[src/rtl/stg_mo_sq.sv]
// Memory-operation stage: in-order store queue drained in the background, loads issued on the selected port.
// Define STG_MO_SQ_FWD_EN to forward exact-match queued stores to loads instead of stalling.
module stg_mo_sq #(
  parameter int DATA_W   = 24,
  parameter int ADDR_W   = 48,
  parameter int NPORTS   = 2,
  parameter int SQ_DEPTH = 4,
  parameter int SB_W     = 16
) (
  input  logic                       iw_clk,
  input  logic                       iw_rst,
  input  logic                       iw_valid,
  input  logic                       iw_is_load,
  input  logic                       iw_is_store,
  input  logic                       iw_is48,
  input  logic                       iw_fence,
  input  logic [$clog2(NPORTS)-1:0]  iw_port,
  input  logic [ADDR_W-1:0]          iw_addr,
  input  logic [ADDR_W-1:0]          iw_wdata,
  input  logic [ADDR_W-1:0]          iw_result,
  input  logic [SB_W-1:0]            iw_sb,
  output logic                       ow_stall,
  output logic                       ow_valid,
  output logic [ADDR_W-1:0]          ow_result,
  output logic [SB_W-1:0]            ow_sb,
  output logic                       ow_sq_empty,
  output logic [NPORTS-1:0]          ow_mem_re,
  output logic [NPORTS-1:0]          ow_mem_we,
  output logic [NPORTS-1:0]          ow_mem_is48,
  output logic [NPORTS*ADDR_W-1:0]   ow_mem_addr,
  output logic [NPORTS*ADDR_W-1:0]   ow_mem_wdata,
  input  logic [NPORTS*ADDR_W-1:0]   iw_mem_rdata,
  input  logic [NPORTS-1:0]          iw_mem_busy
);
  localparam int QW  = $clog2(SQ_DEPTH);
  localparam int CW  = QW + 1;
  localparam int PW  = $clog2(NPORTS);
  localparam int AW1 = ADDR_W + 1;
  localparam logic [ADDR_W-1:0] NARROW_MASK = {{(ADDR_W-DATA_W){1'b0}}, {DATA_W{1'b1}}};

  typedef enum logic {IDLE, DRAIN} state_t;
  state_t state, state_next;

  logic [ADDR_W-1:0] sq_addr [SQ_DEPTH];
  logic [ADDR_W-1:0] sq_data [SQ_DEPTH];
  logic              sq_w    [SQ_DEPTH];
  logic [QW-1:0]     head, tail, idx;
  logic [CW-1:0]     count, count_next;

  logic [AW1-1:0]    ld_lo, ld_hi, e_lo, e_hi;
  logic              any_ovl, hazard, need_mem, port_busy;
  logic              load_stall, fence_stall, store_stall, stall;
  logic              load_use, pop, accept, enq, full;
  logic [PW-1:0]     drain_port;
  logic [ADDR_W-1:0] rdata_sel, ld_result;
`ifdef STG_MO_SQ_FWD_EN
  logic              fwd_ok;
  logic [ADDR_W-1:0] fwd_data;
`endif

  // Scan oldest to youngest so the youngest overlapping entry has the final say.
  always_comb begin
    ld_lo   = {1'b0, iw_addr};
    ld_hi   = ld_lo + AW1'(iw_is48);
    any_ovl = 1'b0;
    idx     = head;
    e_lo    = '0;
    e_hi    = '0;
`ifdef STG_MO_SQ_FWD_EN
    fwd_ok   = 1'b0;
    fwd_data = '0;
`endif
    for (int unsigned i = 0; i < SQ_DEPTH; i++) begin
      idx  = head + QW'(i);
      e_lo = {1'b0, sq_addr[idx]};
      e_hi = e_lo + AW1'(sq_w[idx]);
      if (CW'(i) < count && ld_lo <= e_hi && e_lo <= ld_hi) begin
        any_ovl = 1'b1;
`ifdef STG_MO_SQ_FWD_EN
        if (sq_addr[idx] == iw_addr && sq_w[idx] == iw_is48) begin
          fwd_ok   = 1'b1;
          fwd_data = sq_data[idx];
        end else begin
          fwd_ok = 1'b0;
        end
`endif
      end
    end
`ifdef STG_MO_SQ_FWD_EN
    hazard   = any_ovl & ~fwd_ok;
    need_mem = iw_is_load & ~fwd_ok;
`else
    hazard   = any_ovl;
    need_mem = iw_is_load;
`endif
  end

  always_comb begin
    rdata_sel = '0;
    port_busy = 1'b0;
    for (int unsigned p = 0; p < NPORTS; p++) begin
      if (iw_port == PW'(p)) begin
        rdata_sel = iw_mem_rdata[p*ADDR_W +: ADDR_W];
        port_busy = iw_mem_busy[p];
      end
    end
  end

  // Load port usage is resolved without the store-full term, keeping pop free of a loop through stall.
  assign load_stall  = iw_is_load & (hazard | (need_mem & port_busy));
  assign fence_stall = iw_fence & (count != '0);
  assign load_use    = iw_valid & ~iw_rst & need_mem & ~load_stall & ~fence_stall;
  assign full        = (count == CW'(SQ_DEPTH));
  assign store_stall = iw_is_store & full & ~pop;
  assign stall       = iw_valid & ~iw_rst & (store_stall | fence_stall | load_stall);
  assign accept      = iw_valid & ~iw_rst & ~stall;
  assign enq         = accept & iw_is_store;
  assign ow_stall    = stall;
  assign ow_sq_empty = (count == '0);

  always_comb begin
    pop        = 1'b0;
    drain_port = '0;
    if (state == DRAIN && !iw_rst) begin
      for (int unsigned p = 0; p < NPORTS; p++) begin
        if (!pop && !iw_mem_busy[p] && !(load_use && iw_port == PW'(p))) begin
          pop        = 1'b1;
          drain_port = PW'(p);
        end
      end
    end
    count_next = count + CW'(enq) - CW'(pop);
    state_next = (count_next != '0) ? DRAIN : IDLE;
  end

  always_comb begin
    ow_mem_re    = '0;
    ow_mem_we    = '0;
    ow_mem_is48  = '0;
    ow_mem_addr  = '0;
    ow_mem_wdata = '0;
    for (int unsigned p = 0; p < NPORTS; p++) begin
      if (load_use && iw_port == PW'(p)) begin
        ow_mem_re[p]                     = 1'b1;
        ow_mem_is48[p]                   = iw_is48;
        ow_mem_addr[p*ADDR_W +: ADDR_W]  = iw_addr;
      end
      if (pop && drain_port == PW'(p)) begin
        ow_mem_we[p]                     = 1'b1;
        ow_mem_is48[p]                   = sq_w[head];
        ow_mem_addr[p*ADDR_W +: ADDR_W]  = sq_addr[head];
        ow_mem_wdata[p*ADDR_W +: ADDR_W] = sq_data[head];
      end
    end
  end

  always_comb begin
    ld_result = iw_result;
    if (iw_is_load) begin
`ifdef STG_MO_SQ_FWD_EN
      ld_result = fwd_ok ? fwd_data : rdata_sel;
`else
      ld_result = rdata_sel;
`endif
      if (!iw_is48) ld_result = ld_result & NARROW_MASK;
    end
  end

  always_ff @(posedge iw_clk or posedge iw_rst) begin
    if (iw_rst) begin
      state <= IDLE;
      head  <= '0;
      tail  <= '0;
      count <= '0;
    end else begin
      state <= state_next;
      count <= count_next;
      if (enq) tail <= tail + QW'(1);
      if (pop) head <= head + QW'(1);
    end
  end

  always_ff @(posedge iw_clk) begin
    if (enq) begin
      sq_addr[tail] <= iw_addr;
      sq_data[tail] <= iw_is48 ? iw_wdata : (iw_wdata & NARROW_MASK);
      sq_w[tail]    <= iw_is48;
    end
  end

  always_ff @(posedge iw_clk or posedge iw_rst) begin
    if (iw_rst) begin
      ow_valid  <= 1'b0;
      ow_result <= '0;
      ow_sb     <= '0;
    end else begin
      ow_valid <= accept;
      if (accept) begin
        ow_result <= ld_result;
        ow_sb     <= iw_sb;
      end
    end
  end
endmodule
[config.mk]
export PLATFORM = asap7
export DESIGN_NAME = stg_mo_sq
export DESIGN_NICKNAME = d
export VERILOG_FILES = /design/src/rtl/stg_mo_sq.sv
export SDC_FILE = /design/constraint.sdc
export NUM_CORES = 2
export LEC_CHECK = 0
export BUFFER_PORTS_ARGS = -buffer_cell BUFx2_ASAP7_75t_R
export CAP_MARGIN = 20
export CORE_MARGIN = 1
export CORE_UTILIZATION = 35
export CORNER = TC
export DETAILED_ROUTE_END_ITERATION = 10
export HOLD_SLACK_MARGIN = 3.0
export PLACE_DENSITY = 0.65
export SETUP_SLACK_MARGIN = 40.0
export SYNTH_ARGS = -nofsm -noshare
export SYNTH_HDL_FRONTEND = slang
export SYNTH_SLANG_ARGS = --single-unit
[constraint.sdc]
# times in ps, capacitances in fF
create_clock -name iw_clk -period 1440 [get_ports iw_clk]
set_clock_uncertainty 10 [all_clocks]
set_input_delay 288 -clock iw_clk [delete_from_list [all_inputs] [get_ports iw_clk]]
set_output_delay 288 -clock iw_clk [all_outputs]
set_load 2 [all_outputs]
== After elaboration in Yosys (flattened, before gate mapping) ==
Memories as Yosys holds them, arrays and structs flattened.
Index checks and enable logic that the tools add are counted.
Storage, ports and cells
  bits in registers: 73
  bits in writable memories: 388
  input port bits: 266
  output and inout port bits: 265
  logic and storage cells: 113
  memories kept: 3
Operators by class
  add/subtract/negate cells: 11
  $lt $le $gt $ge: 12
  equality and inequality tests: 1
  mux-type cells: 32
  bitwise logic cells: 22
  reduce and logical (&&, ||, !) cells: 25
Memory list
  sq_addr: words 4, width 48, rd ports 4, clocked after memory_dff 0, wr ports 1, line 44  | logic [ADDR_W-1:0] sq_addr [SQ_DEPTH];
  sq_data: words 4, width 48, rd ports 1, clocked after memory_dff 0, wr ports 1, line 45  | logic [ADDR_W-1:0] sq_data [SQ_DEPTH];
  sq_w: words 4, width 1, rd ports 4, clocked after memory_dff 0, wr ports 1, line 46  | logic sq_w [SQ_DEPTH];
Operators by type and width (count)
  two-way mux 48 bit: 10
  less-or-equal comparator 48 x 49 -> 1 bit: 8
  adder 48 x 1 -> 49 bit: 5
  two-way mux 1 bit: 22
  logical AND 1 bit: 16
  AND 1 bit: 12
  NOT 1 bit: 7
  zero test 1 bit: 6
  less-than comparator 1 x 3 -> 1 bit, first input constant: 2
  less-than comparator 2 x 3 -> 1 bit, first input constant: 2
  nonzero test 3 bit: 2
  adder 2 x 1 -> 2 bit, second input constant: 2
  adder 2 bit, second input constant: 2
  adder 3 x 1 -> 3 bit: 1
  == test 3 bit, second input constant: 1
  zero test 3 bit: 1
  bitwise OR 1 bit: 3
  subtractor 3 x 1 -> 3 bit: 1

== Depth between registers and ports, before layout ==
An unclocked memory read counts as a cell.
  depth after elaboration: 36
  depth in mapped cells: 29
  mapped depth without buffers: 22

== Least setup slack after synthesis ==
No wires, ideal clock.
  kind: input -> output
  start point: in iw_is48
  end point: out ow_mem_wdata[76]
  arrival time: 998.3 ps
  data required time: 1142.0 ps
  setup slack: 143.7 ps
  cell stages on the path: 24
  path buffers: 8
  cell sequence: BUFx2 AND4x1 BUFx2 AND2x2 AND4x1 BUFx2 AND4x1 XNOR2x2 BUFx2 NAND2x1 AND5x1 AND4x1 AO211x2 AOI21x1 OA31x2 OR4x2 NOR2x1 BUFx4f NAND2x1 OA211x2 BUFx6f BUFx6f BUFx3 AND2x2
On the way
  longest elaborated chain between the ends: 24
  elaborated cells between the ends (all ways): 34
  those cells by class: add/sub (1); order compare (4); mux (11); bitwise (5); reduce/logical (13)
RTL lines
  from (decl): line 15  | input logic iw_is48,
  adder 48 x 1 -> 49 bit (*): line 64  | ld_hi = ld_lo + AW1'(iw_is48);
  less-or-equal comparator 48 x 49 -> 1 bit: line 77  | if (CW'(i) < count && ld_lo <= e_hi && e_lo <= ld_hi) begin
  logical AND 1 bit: line 77
  two-way mux 1 bit (3 in a row): line 77
  two-way mux 1 bit (*): line 77
  bitwise OR 1 bit (*): line 110  | assign load_stall = iw_is_load & (hazard | (need_mem & port_busy));
  AND 1 bit (*): line 110
  NOT 1 bit (*): line 112  | assign load_use = iw_valid & ~iw_rst & need_mem & ~load_stall & ~fence_stall;
  [5 not listed]
  two-way mux 1 bit: line 126  | if (!pop && !iw_mem_busy[p] && !(load_use && iw_port == PW'(p))) begin
  two-way mux 1 bit: line 124  | if (state == DRAIN && !iw_rst) begin
  zero test 1 bit: line 126
  logical AND 1 bit (2 in a row): line 126
  two-way mux 1 bit: line 126
  two-way mux 1 bit: line 124
  logical AND 1 bit (*): line 148  | if (pop && drain_port == PW'(p)) begin
  two-way mux 48 bit (*): line 148
  to (decl): line 31  | output logic [NPORTS*ADDR_W-1:0] ow_mem_wdata,
Every way passes the cells marked *; elsewhere a longest branch is shown, timed or not. The select of a mux whose other input is x is not followed.

== Final worst setup path ==
  start point: reg head[1]
  end point: out ow_mem_addr[71]
On the way
  longest elaborated chain between the ends: 26
  elaborated cells between the ends (all ways): 51
  those cells by class: add/sub (7); order compare (8); mux (12); bitwise (5); reduce/logical (17); memory (2)
RTL lines
  from (decl): line 47  | logic [QW-1:0] head, tail, idx;
  from (signal assigned): line 179  | if (pop) head <= head + QW'(1);
  adder 2 x 1 -> 2 bit, or another cell as far along: line 74  | idx = head + QW'(i);
  memory (4 x 48 bit), or another cell as far along
  adder 48 x 1 -> 49 bit / less-or-equal comparator 48 x 49 -> 1 bit (equally long branches): line 76, 77
  less-or-equal comparator 48 x 49 -> 1 bit / logical AND 1 bit (equally long branches): line 77
  logical AND 1 bit: line 77
  logical AND 1 bit / two-way mux 1 bit (equally long branches): line 77
  two-way mux 1 bit (3 in a row): line 77
  bitwise OR 1 bit: line 110
  [7 not listed]
  two-way mux 1 bit: line 126
  two-way mux 1 bit: line 124
  zero test 1 bit: line 126
  logical AND 1 bit (2 in a row): line 126
  two-way mux 1 bit: line 126
  two-way mux 1 bit: line 124
  logical AND 1 bit: line 148
  two-way mux 48 bit (*): line 148
  to (decl): line 30  | output logic [NPORTS*ADDR_W-1:0] ow_mem_addr,
Marked as above.

==> out/results.tsv <==
stage	metric	value	unit
timing	period utilization	97.72	%
route	DR WL M4	3.297	mm
timing	Slew Viols, Final	0	
clocking	CTS Sinks	461	
hold_path	Min-Delay Path Class	reg -> reg	
clocking	Hold Buf Count CTS	0	
yosys	Seq cells post-synth	461	
clocking	H-tree depth	1	
finish	ANT cells	0	
route	DRT Pass-1 Iters	5	
timing	Slew headroom	21.69	%
timing	Fmax achieved	710.7	MHz
pwr	Power, Total	4.969	mW
setup_path	R2R Setup Slk	256	ps
timing	RSZ-0062 raised after global routing	no	
setup_path	Critical Path Start	head[1]$_DFFE_PP0P_	
global_routing	largest net degree at the start of global routing	146	
route	via/cell ratio	9.292	
route	DR DRC count	0	
finish	most common cell after layout, fill and taps aside	NAND2x1	
yosys	Main synth FF type	DFFHQNx1	
floorplanning	Placeable Area	2139	µm²
floorplanning	Die H	48.38	µm
timing	total negative slack	0	ps
route	vias after detailed routing	65080	
setup_path	arrival time worst endpoint	1109	ps
place	IO buf count	530	
yosys	Area contributors post-synth	DFFHQNx1 (15%), NAND2x1 (8.9%), OA21x2 (7.9%)	
timing	Final setup viols	0	
timing	Final WS setup	32.90	ps
clocking	Clock Latency Late Sink	105	ps
route	WL M2	8.785	mm
clocking	CTS root buffer	BUFx16f	
route	WL M3	11.49	mm
clocking	CTS buffer count	29	
yosys	Mapped Area	752.8	µm²
setup_path	critical path data required time	1142	ps
pwr	Peak VDD IR	1781	µV
global_routing	Total GRT Usage	11.98	%
setup_path	Worst R2R Path Depth	22	
global_routing	first-pass GRT wire length	34.49	mm
yosys	sequential-to-total area share from yosys stat	18.70	%
yosys	asr flop ratio synth	15.84	%
global_routing	vias in the first global route	54850	
outcome	status	finished clean	
finish	# nets final	6820	
finish	share of cells above drive strength 1	48.36	%
floorplanning	die width	48.38	µm
place	RD Place Congestion	0.6513	
yosys	Avg Inst Size Synth	0.1209	µm²
setup_path	slowest CP cell	OA211x2	
setup_path	cell mode on critical path	OA211x2	
finish	commonest non-fill, non-tap cells in the layout	NAND2x1 (762), AND2x2 (587), OA21x2 (581), BUFx2 (531), DFFHQNx1 (388)	
route	Iteration-0 DRC Markers	1607	
route	DRT antenna net count	0	
setup_path	crit path max fanout	75	
clocking	Clock Pin Slew Worst Setup and Hold Paths	21	ps
clocking	clk buf depth	3	
yosys	Cell variety after synth	55	
place	DP HPWL	19.27	mm
pwr	P_leak	662.7	nW
clocking	TritonCTS clock tree	built	
floorplanning	Die Area	2340	µm²
timing	Worst Tran Pin Value	250.6	ps
timing	min Tclk post-route	1407	ps
yosys	area share of the largest cell type after synthesis	15.03	%
floorplanning	Initial Util	35.19	%
setup_path	Critical R2R Launch	head[1]$_DFFE_PP0P_	
yosys	Mapped Cells	6228	
floorplanning	Rows	171	
place	Placed Area	782.8	µm²
global_routing	remaining global-route overflow	0	
setup_path	Worst Setup End Kind	output port	
setup_path	startpoint types	register	
timing	final hold vios	0	
floorplanning	num ports	531	
route	final WL	24.80	mm
setup_path	crit-path cells	BUFx6f, BUFx10, BUFx24, OA211x2, AOI21x1, OR5x1, NOR3x2, BUFx4f, NAND3x1, AND4x1, OA211x2, AND4x1, AND5x1, OA211x2, NOR3x1, OR4x2, NOR2x2, NAND2x1, OA211x2, BUFx6f, BUFx6f, AO32x1, BUFx2	
setup_path	CP endpoint	ow_mem_addr[71]	
yosys	Ys Warns	1	
flow_run	# Max-Cap Violations	0	
setup_path	kind of critical path	reg -> out	
pwr	Power Dens Cells	6165	nW/µm²
yosys	leading area contributor after synthesis	DFFHQNx1	
place	pre-CTS WS	-22.44	ps
finish	area grow syn2layout	7.069	%
route	WL per Instance	3.540	µm
finish	final instance area	806.0	µm²
setup_path	worst flop-to-flop path endpoint	sq_data[3][37]$_DFFE_PP_	
setup_path	CP peak stage delay	102	ps
==> how the worst min path moves through the flow <==
stage,depth (start not counted),to,startpoint,slack (ps)
6_report,2,sq_data[1][25]$_DFFE_PP_,sq_data[1][25]$_DFFE_PP_,54
5_1_grt,2,sq_data[1][31]$_DFFE_PP_,sq_data[1][31]$_DFFE_PP_,56
4_1_cts,2,sq_data[1][6]$_DFFE_PP_,sq_data[1][6]$_DFFE_PP_,55
3_5_place_dp,2,sq_data[1][6]$_DFFE_PP_,sq_data[1][6]$_DFFE_PP_,54
3_3_place_gp,2,sq_data[1][15]$_DFFE_PP_,sq_data[1][15]$_DFFE_PP_,54
2_1_floorplan,2,sq_data[1][0]$_DFFE_PP_,sq_data[1][0]$_DFFE_PP_,53
==> registers in the layout (all words and copies together), names as in the netlist <==
signal,count
sq_data,192
ow_sb,16
state,1
ow_valid,1
head,2
sq_w,4
count,3
sq_addr,192
tail,2
ow_result,48
==> routing by layer <==
| layer | vias to the layer above | global-route usage [%] | part of all wire [%] |
|---|---|---|---|
| M7 | - | 0 | 0 |
| M6 | 0 | 0 | 0.0040 |
| M5 | 6 | 3.582 | 4.9 |
| M4 | 834 | 3.949 | 13 |
| M3 | 5417 | 23.59 | 46 |
| M2 | 35720 | 27.39 | 35 |
| M1 | 23110 | - | - |
==> synthesized netlist by cell type, types with 79 or more instances <==
master,instances
OAI21x1,112
BUFx2,372
AOI21x1,110
DFFHQNx1,388
AND3x1,186
AO211x2,177
OA211x2,293
OR3x1,141
XNOR2x2,296
BUFx3,101
NOR2x1,96
AO32x1,134
NAND2x1,764
OA21x2,581
INVx1,321
AND2x2,588
AOI211x1,79
AO21x1,354
AND4x1,172
OR2x2,172
==> worst max-delay path: cells and delay by family (launching register included) <==
family | cells | cell delay [ps]
buffers and inverters | 7 | 206
and+or+nand+nor | 10 | 349
DFF | 1 | 60
AOI/OAI and AO/OA | 6 | 274
==> cell type report <==
cell class / count / area [µm²]
tie cells: 73 / 3.193
well taps: 428 / 12.48
multi-input cells: 4926 / 556.5
clock buffers: 37 / 14.13
repair buffers: 739 / 60.73
fillers: 10000 / 1333
flip-flops and latches: 461 / 140.8
inverters: 323 / 14.39
clock inverters: 17 / 3.762
==> kinds of logic after synthesis <==
kind of cell	synth area share, %
AO/OA/AOI/OAI	36.16
XOR/XNOR	7.565
adder cells (fa/ha/maj)	1.247
buffers and inverters	7.468
flip-flops	18.70
other	0.005810
AND/OR/NAND/NOR	28.85
==> through the flow <==
step                      hold slack [ps]  std cells  util [%]
after global placement              54.10       6915     36.59
after detailed placement            53.91       6915     36.59
final                               54.11       7004     37.68
after global routing                56.23       7004     37.68
after floorplan                     52.90       6300         -
after CTS                           54.54       6978     37.48
==> report_power, final <==
part	internal (mW)	switching, mW	total, mW
Sequential	0.690	0.173	0.862
Combinational	1.75	1.97	3.72
Clock	0.229	0.163	0.392
==> timing repair <==
action	CTS	global route
pin swaps	5	15
setup buffers	9	21
cloned	0	3
gates resized for setup	9	28
endpoints found under the setup margin	197	185
hold endpoints to repair	0	0
No activity file was read; power rests on OpenSTA's default activity.
